`src/rtl/uart_rx_byte.sv`:
```
// 8N1 UART receiver with a valid/ready output holding register, framing and overrun detection.
// Optional even-parity checking is enabled by defining UART_RX_PARITY_EN.
module uart_rx_byte #(
  parameter int SIZE_COUNTER  = 7,
  parameter int LIMIT_COUNTER = 103
) (
  input  logic       clk_hw,
  input  logic       rst_n,
  input  logic       rx_pin,
  input  logic       data_ready,
  output logic [7:0] data_out,
  output logic       data_valid,
  output logic       busy,
  output logic       frame_err,
  output logic       overrun,
  output logic       parity_err
);

  // Output handshake: data_out is offered while data_valid=1 and is taken on any
  // cycle where data_valid and data_ready are both 1; data_out never changes while
  // data_valid=1 unless the same cycle is a transfer and a new byte completes.

  typedef enum logic [2:0] {
    S_IDLE      = 3'd0,
    S_START     = 3'd1,
    S_DATA      = 3'd2,
    S_PARITY    = 3'd3,
    S_STOP      = 3'd4,
    S_WAIT_HIGH = 3'd5
  } state_t;

  localparam logic [SIZE_COUNTER-1:0] CNT_FULL = SIZE_COUNTER'(LIMIT_COUNTER);
  localparam logic [SIZE_COUNTER-1:0] CNT_HALF = SIZE_COUNTER'(LIMIT_COUNTER >> 1);

  state_t                  state_q, state_d;
  logic [SIZE_COUNTER-1:0] cnt_q, cnt_d;
  logic [2:0]              idx_q, idx_d;
  logic [7:0]              shift_q, shift_d;
  logic [7:0]              data_out_q, data_out_d;
  logic                    data_valid_q, data_valid_d;
  logic                    frame_err_q, frame_err_d;
  logic                    overrun_q, overrun_d;
  logic                    parity_err_q, parity_err_d;
  logic                    par_bad_q, par_bad_d;
  logic                    rx_meta_q, rx_meta_d;
  logic                    rx_s_q, rx_s_d;
  logic                    deliver;
  logic                    at_half;
  logic                    at_full;

  assign at_half = (cnt_q == CNT_HALF);
  assign at_full = (cnt_q == CNT_FULL);

  always_comb begin
    rx_meta_d    = rx_pin;
    rx_s_d       = rx_meta_q;
    state_d      = state_q;
    cnt_d        = cnt_q;
    idx_d        = idx_q;
    shift_d      = shift_q;
    par_bad_d    = par_bad_q;
    frame_err_d  = 1'b0;
    parity_err_d = 1'b0;
    deliver      = 1'b0;

    case (state_q)
      S_IDLE: begin
        cnt_d = '0;
        if (!rx_s_q) begin
          state_d = S_START;
        end
      end

      S_START: begin
        if (at_half) begin
          cnt_d = '0;
          idx_d = 3'd0;
          // A high line at mid-start is a glitch, not a frame
          state_d = rx_s_q ? S_IDLE : S_DATA;
        end else begin
          cnt_d = cnt_q + 1'b1;
        end
      end

      S_DATA: begin
        if (at_full) begin
          cnt_d          = '0;
          shift_d[idx_q] = rx_s_q;
          idx_d          = idx_q + 3'd1;
          par_bad_d      = 1'b0;
          if (idx_q == 3'd7) begin
`ifdef UART_RX_PARITY_EN
            state_d = S_PARITY;
`else
            state_d = S_STOP;
`endif
          end
        end else begin
          cnt_d = cnt_q + 1'b1;
        end
      end

`ifdef UART_RX_PARITY_EN
      S_PARITY: begin
        if (at_full) begin
          cnt_d        = '0;
          parity_err_d = (^shift_q) ^ rx_s_q;
          par_bad_d    = (^shift_q) ^ rx_s_q;
          state_d      = S_STOP;
        end else begin
          cnt_d = cnt_q + 1'b1;
        end
      end
`endif

      S_STOP: begin
        if (at_full) begin
          cnt_d = '0;
          if (rx_s_q) begin
            // Leave half a bit early so a back-to-back start edge is not missed
            state_d = S_IDLE;
            deliver = !par_bad_q;
          end else begin
            frame_err_d = 1'b1;
            state_d     = S_WAIT_HIGH;
          end
        end else begin
          cnt_d = cnt_q + 1'b1;
        end
      end

      S_WAIT_HIGH: begin
        cnt_d = '0;
        if (rx_s_q) begin
          state_d = S_IDLE;
        end
      end

      default: begin
        state_d = S_IDLE;
        cnt_d   = '0;
      end
    endcase
  end

  // Holding register: a completed byte lands if the slot is empty or being drained
  always_comb begin
    data_out_d   = data_out_q;
    data_valid_d = data_valid_q;
    overrun_d    = 1'b0;
    if (deliver) begin
      if (!data_valid_q || data_ready) begin
        data_out_d   = shift_q;
        data_valid_d = 1'b1;
      end else begin
        overrun_d = 1'b1;
      end
    end else if (data_valid_q && data_ready) begin
      data_valid_d = 1'b0;
    end
  end

  always_ff @(posedge clk_hw) begin
    if (!rst_n) begin
      state_q      <= S_IDLE;
      cnt_q        <= '0;
      idx_q        <= 3'd0;
      shift_q      <= 8'h00;
      data_out_q   <= 8'h00;
      data_valid_q <= 1'b0;
      frame_err_q  <= 1'b0;
      overrun_q    <= 1'b0;
      parity_err_q <= 1'b0;
      par_bad_q    <= 1'b0;
      rx_meta_q    <= 1'b1;
      rx_s_q       <= 1'b1;
    end else begin
      state_q      <= state_d;
      cnt_q        <= cnt_d;
      idx_q        <= idx_d;
      shift_q      <= shift_d;
      data_out_q   <= data_out_d;
      data_valid_q <= data_valid_d;
      frame_err_q  <= frame_err_d;
      overrun_q    <= overrun_d;
      parity_err_q <= parity_err_d;
      par_bad_q    <= par_bad_d;
      rx_meta_q    <= rx_meta_d;
      rx_s_q       <= rx_s_d;
    end
  end

  assign data_out   = data_out_q;
  assign data_valid = data_valid_q;
  assign busy       = (state_q != S_IDLE);
  assign frame_err  = frame_err_q;
  assign overrun    = overrun_q;
  assign parity_err = parity_err_q;

endmodule

```
`config.mk`:
```
export PLATFORM = asap7
export DESIGN_NAME = uart_rx_byte
export DESIGN_NICKNAME = d
export VERILOG_FILES = /design/src/rtl/uart_rx_byte.sv
export SDC_FILE = /design/constraint.sdc
export NUM_CORES = 1
export LEC_CHECK = 0
export BUFFER_PORTS_ARGS = -buffer_cell BUFx2_ASAP7_75t_R
export CORE_MARGIN = 1.5
export CORE_UTILIZATION = 60
export CORNER = BC
export CTS_BUF_LIST = BUFx8_ASAP7_75t_R BUFx16f_ASAP7_75t_R
export DETAILED_ROUTE_END_ITERATION = 10
export GPL_ROUTABILITY_DRIVEN = 1
export GPL_TIMING_DRIVEN = 0
export PLACE_DENSITY = 0.86
export SLEW_MARGIN = 20
export SYNTH_ARGS = -nofsm -noshare
export SYNTH_HDL_FRONTEND = slang
export SYNTH_SLANG_ARGS = --single-unit
```
`constraint.sdc`:
```
# times in ps, capacitances in fF
create_clock -name clk_hw -period 493 [get_ports clk_hw]
set_input_delay 24.65 -clock clk_hw [delete_from_list [all_inputs] [get_ports clk_hw]]
set_output_delay 24.65 -clock clk_hw [all_outputs]
set_load 10 [all_outputs]
```
`asap7_excerpts/config.mk`:
```
# Excerpt of asap7/config.mk
# A value set with ?= is a default, which the design's own settings replace.
export DONT_USE_CELLS          = *x1p*_ASAP7* *xp*_ASAP7*
export DONT_USE_CELLS          += SDF* ICG*
export MIN_ROUTING_LAYER       ?= M2
export MIN_CLK_ROUTING_LAYER   ?= M4
export MAX_ROUTING_LAYER       ?= M7
```
`asap7_excerpts/tech.lef`:
```
# Excerpt of asap7/lef/asap7_tech_1x_201209.lef
LAYER M2
  TYPE ROUTING ;
  DIRECTION HORIZONTAL ;
  WIDTH 0.018 ;
  PITCH 0.045 0.036 ;
END M2
LAYER M3
  TYPE ROUTING ;
  DIRECTION VERTICAL ;
  PITCH 0.036 ;
  WIDTH 0.018 ;
END M3
LAYER M4
  TYPE ROUTING ;
  DIRECTION HORIZONTAL ;
  PITCH 0.048 ;
  WIDTH 0.024 ;
END M4
LAYER M5
  TYPE ROUTING ;
  DIRECTION VERTICAL ;
  PITCH 0.048 ;
  WIDTH 0.024 ;
END M5
LAYER M6
  TYPE ROUTING ;
  DIRECTION HORIZONTAL ;
  PITCH 0.064 ;
  WIDTH 0.032 ;
END M6
LAYER M7
  TYPE ROUTING ;
  DIRECTION VERTICAL ;
  PITCH 0.064 ;
  WIDTH 0.032 ;
  TYPE ROUTING ;
  DIRECTION VERTICAL ;
END M7
# Excerpt of asap7/lef/asap7sc7p5t_28_R_1x_220121a.lef
SITE asap7sc7p5t
  CLASS CORE ;
  SIZE 0.054 BY 0.270 ;
END asap7sc7p5t
```
`asap7_excerpts/setRC.tcl`:
```
# Excerpt of asap7/setRC.tcl
# Resistance in kohm and capacitance in fF, per um of wire. Final timing uses extracted values instead.
set_layer_rc -layer M2 -resistance 4.62311E-02 -capacitance 1.84542E-01
set_layer_rc -layer M3 -resistance 3.63251E-02 -capacitance 1.53955E-01
set_layer_rc -layer M4 -resistance 2.03083E-02 -capacitance 1.89434E-01
set_layer_rc -layer M5 -resistance 1.93005E-02 -capacitance 1.71593E-01
set_layer_rc -layer M6 -resistance 1.18619E-02 -capacitance 1.76146E-01
set_layer_rc -layer M7 -resistance 1.25311E-02 -capacitance 1.47030E-01
set_wire_rc -signal -resistance 3.23151E-02 -capacitance 1.73323E-01
set_wire_rc -clock -resistance 5.13971E-02 -capacitance 1.44549E-01
```
`asap7_excerpts/cells.lib`:
```
/* An excerpt, not the whole library; the values are those that the flow read. It holds, for a
   selection of cell families, the type with the most instances after synthesis of run 1. Some cells
   of the worst setup path after synthesis of run 1 are included. Delay tables are given for some
   arcs of that path, cut to the rows and columns near its slews and loads. Where several tables fit
   an arc's edges, the slowest sets its delay; tables that set no delay on this path are left out.
   All files have the units and conditions of the first. Other cells, attributes and tables are
   omitted. */
/* asap7/lib/NLDM/asap7sc7p5t_INVBUF_RVT_FF_nldm_220122.lib.gz */
library (asap7sc7p5t_INVBUF_RVT_FF_nldm_211120) {
  delay_model : table_lookup;
  capacitive_load_unit (1,ff);
  leakage_power_unit : "1pW";
  time_unit : "1ps";
  voltage_unit : "1V";
  input_threshold_pct_fall : 50;
  input_threshold_pct_rise : 50;
  nom_temperature : 0;
  nom_voltage : 0.77;
  output_threshold_pct_fall : 50;
  output_threshold_pct_rise : 50;
  slew_lower_threshold_pct_fall : 10;
  slew_lower_threshold_pct_rise : 10;
  slew_upper_threshold_pct_fall : 90;
  slew_upper_threshold_pct_rise : 90;
  operating_conditions (PVT_0P77V_0C) {
    process : 1;
    temperature : 0;
    voltage : 0.77;
  }
  lu_table_template (delay_template_7x7_x1) {
    variable_1 : input_net_transition;
    variable_2 : total_output_net_capacitance;
  }
  cell (BUFx6f_ASAP7_75t_R) {
    area : 0.1458;
    pin (Y) {
      direction : output;
      function : "A";
      timing () {
        related_pin : "A";
        timing_sense : positive_unate;
        timing_type : combinational;
        cell_fall (delay_template_7x7_x1) {
          index_1 ("20, 40");
          index_2 ("5.76, 11.52, 23.04");
          values ( \
            "18.0847, 20.795, 25.6444", \
            "22.59, 25.426, 30.38" \
          );
        }
      }
    }
    pin (A) {
      direction : input;
      capacitance : 1.33316;
    }
  }
  cell (INVx1_ASAP7_75t_R) {
    area : 0.04374;
    leakage_power () {
      value : 32.6162;
    }
    pin (Y) {
      direction : output;
      function : "!A";
    }
    pin (A) {
      direction : input;
      capacitance : 0.683716;
    }
  }
}
/* asap7/lib/NLDM/asap7sc7p5t_OA_RVT_FF_nldm_211120.lib.gz */
library (asap7sc7p5t_OA_RVT_FF_nldm_211120) {
  lu_table_template (delay_template_7x7_x1) {
    variable_1 : input_net_transition;
    variable_2 : total_output_net_capacitance;
  }
  cell (OA211x2_ASAP7_75t_R) {
    area : 0.11664;
    leakage_power () {
      value : 109.87;
    }
    pin (Y) {
      direction : output;
      function : "(A1 * B * C) + (A2 * B * C)";
      timing () {
        related_pin : "B";
        timing_sense : positive_unate;
        timing_type : combinational;
        when : "(A1 * !A2 * C)";
        cell_rise (delay_template_7x7_x1) {
          index_1 ("5, 10, 20, 40");
          index_2 ("1.44, 2.88");
          values ( \
            "19.9853, 22.859", \
            "21.0047, 23.8775", \
            "23.1398, 26.0131", \
            "26.4805, 29.3783" \
          );
        }
      }
    }
    pin (A1) {
      direction : input;
      capacitance : 0.541166;
    }
    pin (A2) {
      direction : input;
      capacitance : 0.570419;
    }
    pin (B) {
      direction : input;
      capacitance : 0.437017;
    }
    pin (C) {
      direction : input;
      capacitance : 0.447261;
    }
  }
}
/* asap7/lib/NLDM/asap7sc7p5t_SIMPLE_RVT_FF_nldm_211120.lib.gz */
library (asap7sc7p5t_SIMPLE_RVT_FF_nldm_250407) {
  lu_table_template (delay_template_7x7) {
    variable_1 : input_net_transition;
    variable_2 : total_output_net_capacitance;
  }
  cell (AND3x1_ASAP7_75t_R) {
    area : 0.08748;
    cell_leakage_power : 64.4823;
    leakage_power () {
      value : 64.4823;
    }
    pin (Y) {
      direction : output;
      function : "(A * B * C)";
    }
    pin (A) {
      direction : input;
      capacitance : 0.653322;
    }
    pin (B) {
      direction : input;
      capacitance : 0.612447;
    }
    pin (C) {
      direction : input;
      capacitance : 0.645417;
    }
  }
  cell (NAND2x1_ASAP7_75t_R) {
    area : 0.08748;
    cell_leakage_power : 73.0228;
    leakage_power () {
      value : 73.0228;
    }
    pin (Y) {
      direction : output;
      function : "(!A) + (!B)";
      timing () {
        related_pin : "B";
        timing_sense : negative_unate;
        timing_type : combinational;
        cell_rise (delay_template_7x7) {
          index_1 ("10, 20");
          index_2 ("0.72, 1.44");
          values ( \
            "7.80387, 9.91639", \
            "10.0462, 12.84" \
          );
        }
      }
    }
    pin (A) {
      direction : input;
      capacitance : 1.07898;
    }
    pin (B) {
      direction : input;
      capacitance : 1.08055;
    }
  }
  cell (OR5x1_ASAP7_75t_R) {
    area : 0.11664;
    pin (Y) {
      direction : output;
      function : "(A) + (B) + (C) + (D) + (E)";
      timing () {
        related_pin : "E";
        timing_sense : positive_unate;
        timing_type : combinational;
        cell_fall (delay_template_7x7) {
          index_1 ("5, 10, 20");
          index_2 ("1.44, 2.88");
          values ( \
            "34.6834, 39.835", \
            "35.5111, 40.6736", \
            "36.968, 42.1233" \
          );
        }
      }
    }
    pin (A) {
      direction : input;
      capacitance : 0.56734;
    }
    pin (B) {
      direction : input;
      capacitance : 0.522478;
    }
    pin (C) {
      direction : input;
      capacitance : 0.520474;
    }
    pin (D) {
      direction : input;
      capacitance : 0.52088;
    }
    pin (E) {
      direction : input;
      capacitance : 0.561649;
    }
  }
}
/* asap7/lib/NLDM/asap7sc7p5t_SEQ_RVT_FF_nldm_220123.lib */
library (asap7sc7p5t_SEQ_RVT_FF_nldm_220123) {
  lu_table_template (delay_template_7x7) {
    variable_1 : input_net_transition;
    variable_2 : total_output_net_capacitance;
  }
  cell (DFFHQNx1_ASAP7_75t_R) {
    area : 0.2916;
    leakage_power () {
      value : 150.698;
    }
    pin (QN) {
      direction : output;
      function : "IQN";
      timing () {
        related_pin : "CLK";
        timing_sense : non_unate;
        timing_type : rising_edge;
        cell_fall (delay_template_7x7) {
          index_1 ("5, 10");
          index_2 ("1.44, 2.88, 5.76");
          values ( \
            "35.789, 41.5655, 50.4255", \
            "37.3171, 43.095, 51.954" \
          );
        }
      }
    }
    pin (CLK) {
      direction : input;
      capacitance : 0.52201;
    }
    pin (D) {
      direction : input;
      capacitance : 0.62135;
    }
    ff (IQN,IQNN) {
      clocked_on : "CLK";
      next_state : "!D";
    }
  }
}
```
== Use of the excerpt's cells after synthesis of run 1 ==
Instances and area
  DFFHQNx1: number 34, area 9.914 µm²
  INVx1: number 30, area 1.312 µm²
  NAND2x1: number 25, area 2.187 µm²
  OA211x2: number 20, area 2.333 µm²
  AND3x1: number 11, area 0.962 µm²
  OR5x1: number 5, area 0.583 µm²
  BUFx6f: number 2, area 0.292 µm²
  other types (23): number 60, area 6.196 µm²
  all cells: number 187, area 23.780 µm²

== Cell delays on the worst setup path before layout of run 1 ==
No wires, ideal clock.
Launch
  path kind: flip-flop to flip-flop
  launch clock arrival: 0.0 ps
Arcs
  DFFHQNx1: arc CLK to QN, edge in and out rise to fall, input transition 0.0 ps, fanout 4, load capacitance 3.29 fF, arc delay 41.3 ps, output arrival 41.3 ps
  OR3x2: arc A to Y, edge in and out fall to fall, input transition 26.7 ps, fanout 5, load capacitance 3.70 fF, arc delay 32.9 ps, output arrival 74.2 ps
  OR4x1: arc C to Y, edge in and out fall to fall, input transition 16.2 ps, fanout 4, load capacitance 3.17 fF, arc delay 35.4 ps, output arrival 109.6 ps
  BUFx6f: arc A to Y, edge in and out fall to fall, input transition 22.4 ps, fanout 10, load capacitance 6.38 fF, arc delay 18.9 ps, output arrival 128.5 ps
  OR5x1: arc E to Y, edge in and out fall to fall, input transition 9.3 ps, fanout 2, load capacitance 1.65 fF, arc delay 36.1 ps, output arrival 164.7 ps
  NAND2x1: arc B to Y, edge in and out fall to rise, input transition 16.7 ps, fanout 1, load capacitance 0.44 fF, arc delay 8.3 ps, output arrival 173.0 ps
  OA211x2: arc B to Y, edge in and out rise to rise, input transition 11.0 ps, fanout 1, load capacitance 0.62 fF, arc delay 19.6 ps, output arrival 192.6 ps
End of the path
  arrival: 192.6 ps
  required time: 477.8 ps
  slack: 285.2 ps

==> results of run 1 <==
[critical path, cell delays in order, from the launching register on]
cell,delay (ps)
DFFHQNx1,45
OR3x2,35
OR4x1,38
BUFx6f,20
OR5x1,38
NAND2x1,9
OA211x2,20
[registers in the layout (all words and copies together) (netlist names)]
| name | cells |
|---|---|
| idx_q | 3 |
| rx_s_q | 1 |
| shift_q | 8 |
| cnt_q | 7 |
| data_valid | 1 |
| state_q | 3 |
| data_out | 8 |
| rx_meta_q | 1 |
| overrun | 1 |
| frame_err | 1 |
[layout by cell type (no fill, tap or decap)]
cell type  count
AO22x1         1
OA211x2       20
AND3x1        11
AND5x1         1
OR5x1          5
AOI21x1        3
NAND2x1       25
BUFx12f        1
OAI22x1        1
BUFx6f         2
OAI21x1        1
XOR2x2         2
AO21x1         5
OA21x2         4
OR2x2          5
DFFHQNx1      34
OR3x1          4
NOR2x1         8
OR2x4          1
BUFx8          8
AND2x2         3
BUFx3          1
OR4x1          3
AND4x1         3
INVx1         30
BUFx2         19
AOI211x1       1
OR3x4          2
OR4x2          4
OR3x2          1
TIELOx1        1
[report_power, final]
part	internal, uW	switching [uW]	leakage (uW)
clock	72.9	36.1	0.00122
combinational	11.8	21.2	0.0117
sequential	108	3.86	0.00555
total	193	61.1	0.0185
[Yosys cell counts, types with 2 or more instances]
| library cell | instances | share of area |
|---|---|---|
| OA21x2 | 4 | 0.017 |
| OA211x2 | 20 | 0.098 |
| NAND2x1 | 25 | 0.092 |
| INVx1 | 30 | 0.055 |
| OR3x1 | 4 | 0.015 |
| BUFx2 | 4 | 0.012 |
| NOR2x1 | 8 | 0.029 |
| OR4x2 | 4 | 0.020 |
| OR4x1 | 3 | 0.013 |
| BUFx6f | 2 | 0.012 |
| XOR2x2 | 2 | 0.013 |
| AND3x1 | 11 | 0.040 |
| OR3x4 | 2 | 0.011 |
| OR2x2 | 5 | 0.018 |
| AOI21x1 | 3 | 0.015 |
| DFFHQNx1 | 34 | 0.42 |
| AND4x1 | 3 | 0.013 |
| OR5x1 | 5 | 0.025 |
| AO21x1 | 5 | 0.018 |
| AND2x2 | 3 | 0.011 |
[how the worst max path moves through the flow]
stage,cells after the start,slack (ps),start,end
floorplan,6,285,cnt_q[0]$_SDFF_PN0_,shift_q[5]$_SDFFE_PN0P_
global placement,6,276,cnt_q[0]$_SDFF_PN0_,shift_q[6]$_SDFFE_PN0P_
detailed placement,6,276,cnt_q[0]$_SDFF_PN0_,shift_q[5]$_SDFFE_PN0P_
CTS,6,279,cnt_q[0]$_SDFF_PN0_,shift_q[5]$_SDFFE_PN0P_
global route,7,273,cnt_q[0]$_SDFF_PN0_,data_out[6]$_SDFFE_PN0P_
finish,6,276,cnt_q[0]$_SDFF_PN0_,shift_q[6]$_SDFFE_PN0P_
[through the flow]
stage / setup WS [ps] / std cells / cell area [um2] / hold WS (ps)
2_1_floorplan: 285 / 187 / 23.8 / 29.2
3_3_place_gp: 276 / 246 / 26.2 / 31.3
3_5_place_dp: 276 / 246 / 26.2 / 31.8
4_1_cts: 279 / 254 / 27.6 / 2.60
5_1_grt: 273 / 254 / 27.6 / 1.92
6_report: 276 / 254 / 27.6 / 2.64
[per-layer routing]
metal / GRT usage / up-vias / share of wire
M7: 0 / - / 0
M6: 0 / 0 / 0
M5: 0.0159 / 0 / 0.016
M4: 0.0233 / 17 / 0.078
M3: 0.115 / 86 / 0.50
M2: 0.127 / 872 / 0.40
M1: - / 679 / -
[area by class of cell]
cell class,count,area share
multi-input cells,114,0.420
tie cells,1,0.00159
inverters,30,0.0476
plain buffers,8,0.0339
flip-flops and latches,34,0.360
clock buffers,8,0.0508
repair buffers,15,0.0397
well taps,44,0.0466
[logic make-up (layout without fill, tap and decap cells)]
group | after synthesis | after routing | share of synthesized area
simple gates | 76 | 76 | 0.301
xor+xnor | 2 | 2 | 0.0135
flops | 34 | 34 | 0.417
other cells | 1 | 1 | 0.00184
buf+inv | 38 | 61 | 0.0944
compound gates | 36 | 36 | 0.172
==> flow_summary.ini, run 1 <==
[floorplanning]
num_io_pins = 17
die_x_um = 9.30
start_util = 0.639
dieArea_um2 = 86.4
rows = 22
die_height_um = 9.30
coreArea_um2 = 37.2

[global_route]
overflow = 0
grt_pass1_wl_um = 666
grt_usage = 0.0579
grt_pass1_vias = 1542
grt_start_max_net_pins = 11

[drt]
firstDrtPassIters = 3
first_iter_violations = 30
postRouteAntennaNets = 0
viasPerCell = 6.51
wl_m3_um = 192
drt-m2-wl_um = 156
vias = 1654
drc = 0
wl_per_cell_um = 1.52
routed_wl_um = 386
wl_m4_um = 30

[power]
p_total_uw = 254
leakage_uw = 0.0185
power_density_nw_per_um2 = 9220
irDropWorstVdd_mv = 2.88

[logic_synthesis]
syn_area_um2 = 23.8
synthArstFlopShare = 0
postSynthCellCount = 187
synth_cell_types = 30
synth-seq-cells = 34
yosysWarnings = 1
synth_flop_cell = DFFHQNx1
ys_seq_area_frac = 0.417
syn_avg_cell_area_um2 = 0.127
syn-num-nets = 191

[clock_network]
cts_root_buf = BUFx8
clkTransAtPathRegs_ps = 11
clk_latency_ps = 35
ctsResizeCount = 0
hold_buffers = 0
clock_path_buffers = 2
cts_inserted_buffers = 5
tritoncts = built
cts_num_sinks = 34
htreeDepth = 2
post-cts-setup-buffers = 0

[setup_path]
r2r_setup_slack_ps = 276
timing.rr.start = cnt_q[0]$_SDFF_PN0_
startpoint_type = flop
crit_type = reg2reg
cp_max_fo = 10
critical_path_required_ps = 521
r2r_end = shift_q[6]$_SDFFE_PN0P_
cp.arrival_ps = 245
r2r_cells = 6
end_kind = flop

[flow_run]
cap_violations = 0

[placed_design]
place.gp.congestion = 0.488
portBuffers = 15
dp_hpwl_um = 279

[worst_hold_path]
hold_depth = 2
holdCritStartpoint = rx_pin
min_delay_worst_endpoint = rx_meta_q$_SDFF_PN1_
hold_class = in2reg

[final_layout]
final_util = 0.741
multi_input_area_um2 = 11.6
diodes = 0
areaGrowthSynthToFinish_pct = 15.9
fin_nets = 213
regArea_um2 = 9.91
fillCellCount = 186
drive_above_1_share = 0.348

[timing]
tightest_slew_ps = 44.3
fin_crit_sh = 0.439
finalClockSkew_ps = 1.45
max_slew_margin = 0.862
setup_violations = 0
timing.fmax_ghz = 4.62
hold_violations = 0
rsz0062_at_grt = false
period_minus_slack_ps = 217
maxSlewViolCount = 0
tns_ps = 0

[status]
outcome = completed
Power figures use the tool's default switching activity.
==> inputs of run 2 (changes only) <==
- ABC_AREA: not set -> 1
- PLACE_DENSITY: 0.86 -> 0.85
- clock period: 493 -> 213 ps (I/O delays scaled with it)
==> flow_summary.ini, run 2 <==
[timing]
max_slew_margin = 0.783
tightest_slew_ps = 69.4
hold_violations = 0
fin_crit_sh = 0.916
period_minus_slack_ps = 195
tns_ps = 0
rsz0062_at_grt = false
timing.fmax_ghz = 5.13
maxSlewViolCount = 0
setup_violations = 0
finalClockSkew_ps = 1.42

[logic_synthesis]
syn-num-nets = 224
yosysWarnings = 1
synth_common_cells = 34 x DFFHQNx1, 34 x INVx1, 25 x OAI21x1, 21 x NOR2x1, 20 x AOI21x1
synth-seq-cells = 34
synth_top_area_share = 0.351
ys_seq_area_frac = 0.351
syn_area_um2 = 28.2
postSynthCellCount = 220
synth_area_leaders = DFFHQNx1 35%, OAI21x1 10%, AOI21x1 8.3%
synth_cell_types = 27
syn_avg_cell_area_um2 = 0.128
synthArstFlopShare = 0
synth_flop_cell = DFFHQNx1
yosysTopAreaCell = DFFHQNx1

[power]
leakage_uw = 0.0200
irDropWorstVdd_mv = 5.68
power_density_nw_per_um2 = 18800

[floorplanning]
start_util = 0.640
rows = 24
num_io_pins = 17
dieArea_um2 = 97.2
die_height_um = 9.86
die_x_um = 9.86
coreArea_um2 = 44.1

[placed_design]
place.gp.congestion = 0.481
dp.cells = 282
portBuffers = 14
dp_hpwl_um = 304

[setup_path]
cpMostUsedCell = NOR2x2
startpoint_type = flop
critPathTopFamily = simple AND/OR/NAND/NOR gates
critical_path_required_ps = 241
end_kind = flop
cp_max_fo = 6
crit_type = reg2reg
path_cells = NOR2x2 > NAND2x2 > NOR2x1 > NOR2x2 > NOR2x2 > NOR2x2 > AND3x2
crit_buf_inv = 0
worst_path_max_delay_cell = DFFHQNx1
critPathMaxStageDelay_ps = 52
cp.arrival_ps = 223

[final_layout]
drive_above_1_share = 0.310
diodes = 0
areaGrowthSynthToFinish_pct = 14.4
fin_nets = 248
fin_cells = 293
layout_common_cells = 34 x INVx1, 34 x DFFHQNx1, 25 x OAI21x1

[drt]
viasPerCell = 5.72
postRouteAntennaNets = 0
wl_per_cell_um = 1.31
routed_wl_um = 383
firstDrtPassIters = 2
drc = 0
first_iter_violations = 9
wl_m3_um = 176
vias = 1676
drt-m2-wl_um = 172
wl_m4_um = 23

[clock_network]
cts_num_sinks = 34
cts_inserted_buffers = 5
htreeDepth = 2
post-cts-setup-buffers = 0
cts_root_buf = BUFx8
clk_latency_ps = 36
tritoncts = built
clock_path_buffers = 2
clkTransAtPathRegs_ps = 11

[global_route]
grt_usage = 0.0536
grt_start_max_net_pins = 12
grt_pass1_wl_um = 683
overflow = 0
grt_pass1_vias = 1607

[status]
outcome = completed

[flow_run]
cap_violations = 0

[worst_hold_path]
hold_class = in2reg
==> run 2: cell types whose count changed in the layout (fill, tap and decap cells not counted), sizes merged, moves of 7 or more <==
cell / previous run / this run
NAND2: 25 / 18
AOI21: 3 / 20
INV: 30 / 41
OA211: 20 / 1
NOR2: 8 / 29
OR4: 7 / 0
OR3: 7 / 0
NAND3: 0 / 12
OAI21: 1 / 25
AND2: 3 / 13
==> run 2: timing repair <==
action | CTS | global route
hold buffers | 3 | 0
endpoints found under the hold margin | 4 | 0
resized for setup | 0 | 0
==> run 2: worst min-delay path, stage by stage <==
cell and delay [ps]:
BUFx2 10, BUFx2 12, OR2x2 15
==> run 2: cell type report <==
class	instances	area, um2
fill	249	11.8
inverter	40	1.88
tie	1	0.0437
buffer	8	0.948
timing repair buffer	17	1.24
tap	48	1.40
clock buffer	7	1.37
clock inverter	1	0.0583
multi-input combinational	137	15.4
sequential	34	9.91
==> run 2: cells by family (layout without fill, tap and decap cells) <==
kind of cell    Yosys count  after routing  share of synthesized area
other cells               1              1                    0.00155
buf+inv                  48             73                      0.100
xor+xnor                  3              3                     0.0171
compound gates           51             51                      0.207
simple gates             83             83                      0.322
flops                    34             34                      0.351
==> run 2: metrics by stage <==
step | setup slack (ps) | instance area, um2 | hold slack, ps | total power (uW) | util
floorplan | 16.6 | 28.2 | 15.9 | 343 | -
global placement | 16.0 | 30.6 | 27.3 | 351 | 0.695
detailed placement | 13.4 | 30.6 | 27.6 | 352 | 0.695
CTS | 18.7 | 32.3 | 0.768 | 609 | 0.732
global route | 10.3 | 32.3 | 0.447 | 621 | 0.732
finish | 17.9 | 32.3 | 1.27 | 606 | 0.732
==> run 2: metal layers <==
metal | track usage | vias up | share of wire
M1 | - | 731 | -
M2 | 0.122 | 879 | 0.45
M3 | 0.0991 | 52 | 0.46
M4 | 0.0207 | 14 | 0.060
M5 | 0.0193 | 0 | 0.026
M6 | 0 | 0 | 0
M7 | 0 | - | 0
==> run 2: path summary, 6_finish.rpt <==
kind / end / slack (ps) / start / depth (start not counted)
setup / recovery: cnt_q[5]$_SDFF_PN0_ / 18 / cnt_q[0]$_SDFF_PN0_ / 7
hold / removal: rx_meta_q$_SDFF_PN1_ / 1 / rx_pin / 3
setup reg to reg: cnt_q[5]$_SDFF_PN0_ / 18 / cnt_q[0]$_SDFF_PN0_ / 7
hold reg to reg: rx_s_q$_SDFF_PN1_ / 32 / rx_meta_q$_SDFF_PN1_ / 1
==> run 2: power by group <==
part,switching (uW),internal [uW],leakage (uW)
clock network,90.2,171,0.00127
registers,4.99,247,0.00555
logic,65.9,27.6,0.0132
total,161,445,0.0200
==> inputs of run 3 (changes only) <==
- CORE_MARGIN: 1.5 -> 1
==> flow_summary.ini, run 3 (same netlist as run 2, synthesis figures left out) <==
[clock_network]
clock_path_buffers = 2
clk_latency_ps = 36
clkTransAtPathRegs_ps = 11
tritoncts = built
cts_root_buf = BUFx8
htreeDepth = 2
cts_inserted_buffers = 5
cts_num_sinks = 34

[setup_path]
critical_path_required_ps = 242
end_kind = flop
r2r_end = cnt_q[5]$_SDFF_PN0_
cp_max_fo = 6
r2r_cells = 7
cp.arrival_ps = 224
timing.rr.start = cnt_q[0]$_SDFF_PN0_
timing.critical_path.from = cnt_q[0]$_SDFF_PN0_
cp-endpoint = cnt_q[5]$_SDFF_PN0_
startpoint_type = flop
crit_type = reg2reg
r2r_setup_slack_ps = 18

[final_layout]
fin_nets = 248
final_common_cell = INVx1
areaGrowthSynthToFinish_pct = 13.6
diodes = 0
drive_above_1_share = 0.306
regArea_um2 = 9.91
layout_common_cells = 35 x INVx1, 34 x DFFHQNx1, 25 x OAI21x1
multi_input_area_um2 = 15.4
fillCellCount = 236

[timing]
fin_crit_sh = 0.915
setup_violations = 0
timing.fmax_ghz = 5.13
max_slew_margin = 0.781
tns_ps = 0
hold_violations = 0
maxSlewViolCount = 0
period_minus_slack_ps = 195
rsz0062_at_grt = false
tightest_slew_ps = 70.0
holdWs_ps = 1.98
finalClockSkew_ps = 2.03

[power]
pwr-share-clk = 0.383
intPower_uw = 404
combPwrFrac = 0.167
power_density_nw_per_um2 = 17400
leakage_uw = 0.0197
irDropWorstVdd_mv = 4.63
p_sw_frac = 0.278
switchingPower_uw = 156
p_seq_frac = 0.450

[placed_design]
portBuffers = 14
place.gp.congestion = 0.483
dp_hpwl_um = 287

[floorplanning]
start_util = 0.614
dieArea_um2 = 78.4
rows = 25
die_x_um = 8.86
coreArea_um2 = 45.9
die_height_um = 8.86
num_io_pins = 17

[drt]
wl_per_cell_um = 1.24
drc = 0
vias = 1693
routed_wl_um = 365
viasPerCell = 5.74
first_iter_violations = 30
firstDrtPassIters = 2
postRouteAntennaNets = 0

[global_route]
overflow = 0
grt_start_max_net_pins = 11
grt_usage = 0.0656
grt_pass1_vias = 1592
grt_pass1_wl_um = 656

[status]
outcome = completed

[flow_run]
cap_violations = 0

[worst_hold_path]
hold_class = in2reg
## run 3: how the worst min path moves through the flow
| stage | startpoint | end | slack, ps | depth (start not counted) |
|---|---|---|---|---|
| final | rx_pin | rx_meta_q$_SDFF_PN1_ | 2 | 3 |
| after global routing | rx_pin | rx_meta_q$_SDFF_PN1_ | 2 | 3 |
| after CTS | rx_pin | rx_meta_q$_SDFF_PN1_ | 1 | 3 |
| after detailed placement | rx_pin | rx_meta_q$_SDFF_PN1_ | 28 | 2 |
| after global placement | rx_pin | rx_meta_q$_SDFF_PN1_ | 27 | 2 |
| after floorplan | rx_pin | rx_meta_q$_SDFF_PN1_ | 16 | 1 |
## run 3: final cells by class
cell class                      instances  share of cell area
Tap cell                               50              0.0455
Buffer                                  8              0.0296
Tie cell                                1             0.00136
Timing Repair Buffer                   17              0.0387
Clock buffer                            6              0.0327
Clock inverter                          2             0.00318
Inverter                               40              0.0587
Sequential cell                        34               0.309
Multi-Input combinational cell        137               0.481
## run 3: power by group through the flow
stage | logic (uW) | registers [uW] | clock network (uW)
5_1_grt | 97.4 | 252 | 224
6_report | 93.5 | 252 | 214
3_3_place_gp | 92.1 | 259 | 0
2_1_floorplan | 84.2 | 259 | 0
4_1_cts | 94.0 | 252 | 217
3_5_place_dp | 92.5 | 259 | 0
## run 3: critical path: stages, from the launching register on
cell and delay, ps:
DFFHQNx1 52, NOR2x2 18, NAND2x2 22, NOR2x1 28, NOR2x2 15, NOR2x2 17
NOR2x2 12, AND3x2 21
## run 3: timing repair
action | in CTS | in global routing
gates resized for setup | 0 | 0
endpoints found under the hold margin | 4 | 0
hold buffers | 3 | 0
setup buffers | 0 | 0
endpoints found under the setup margin | 0 | 0
## run 3: metal layers
metal	routed length [um]	GRT usage	vias up
M2	151	0.145	902
M5	10	0.0238	0
M6	0	0	0
M1	-	-	731
M4	28	0.0275	10
M3	176	0.124	50
M7	0	0	-
## run 3: stage by stage
stage / power [uW] / std cells / instance area (um2) / util / setup slack (ps)
final: 559 / 295 / 32.1 / 0.698 / 18.1
after global routing: 573 / 295 / 32.1 / 0.698 / 10.4
after floorplan: 343 / 220 / 28.2 / - / 16.6
after detailed placement: 352 / 284 / 30.7 / 0.668 / 14.1
after CTS: 562 / 295 / 32.1 / 0.698 / 18.3
after global placement: 351 / 284 / 30.7 / 0.668 / 15.8
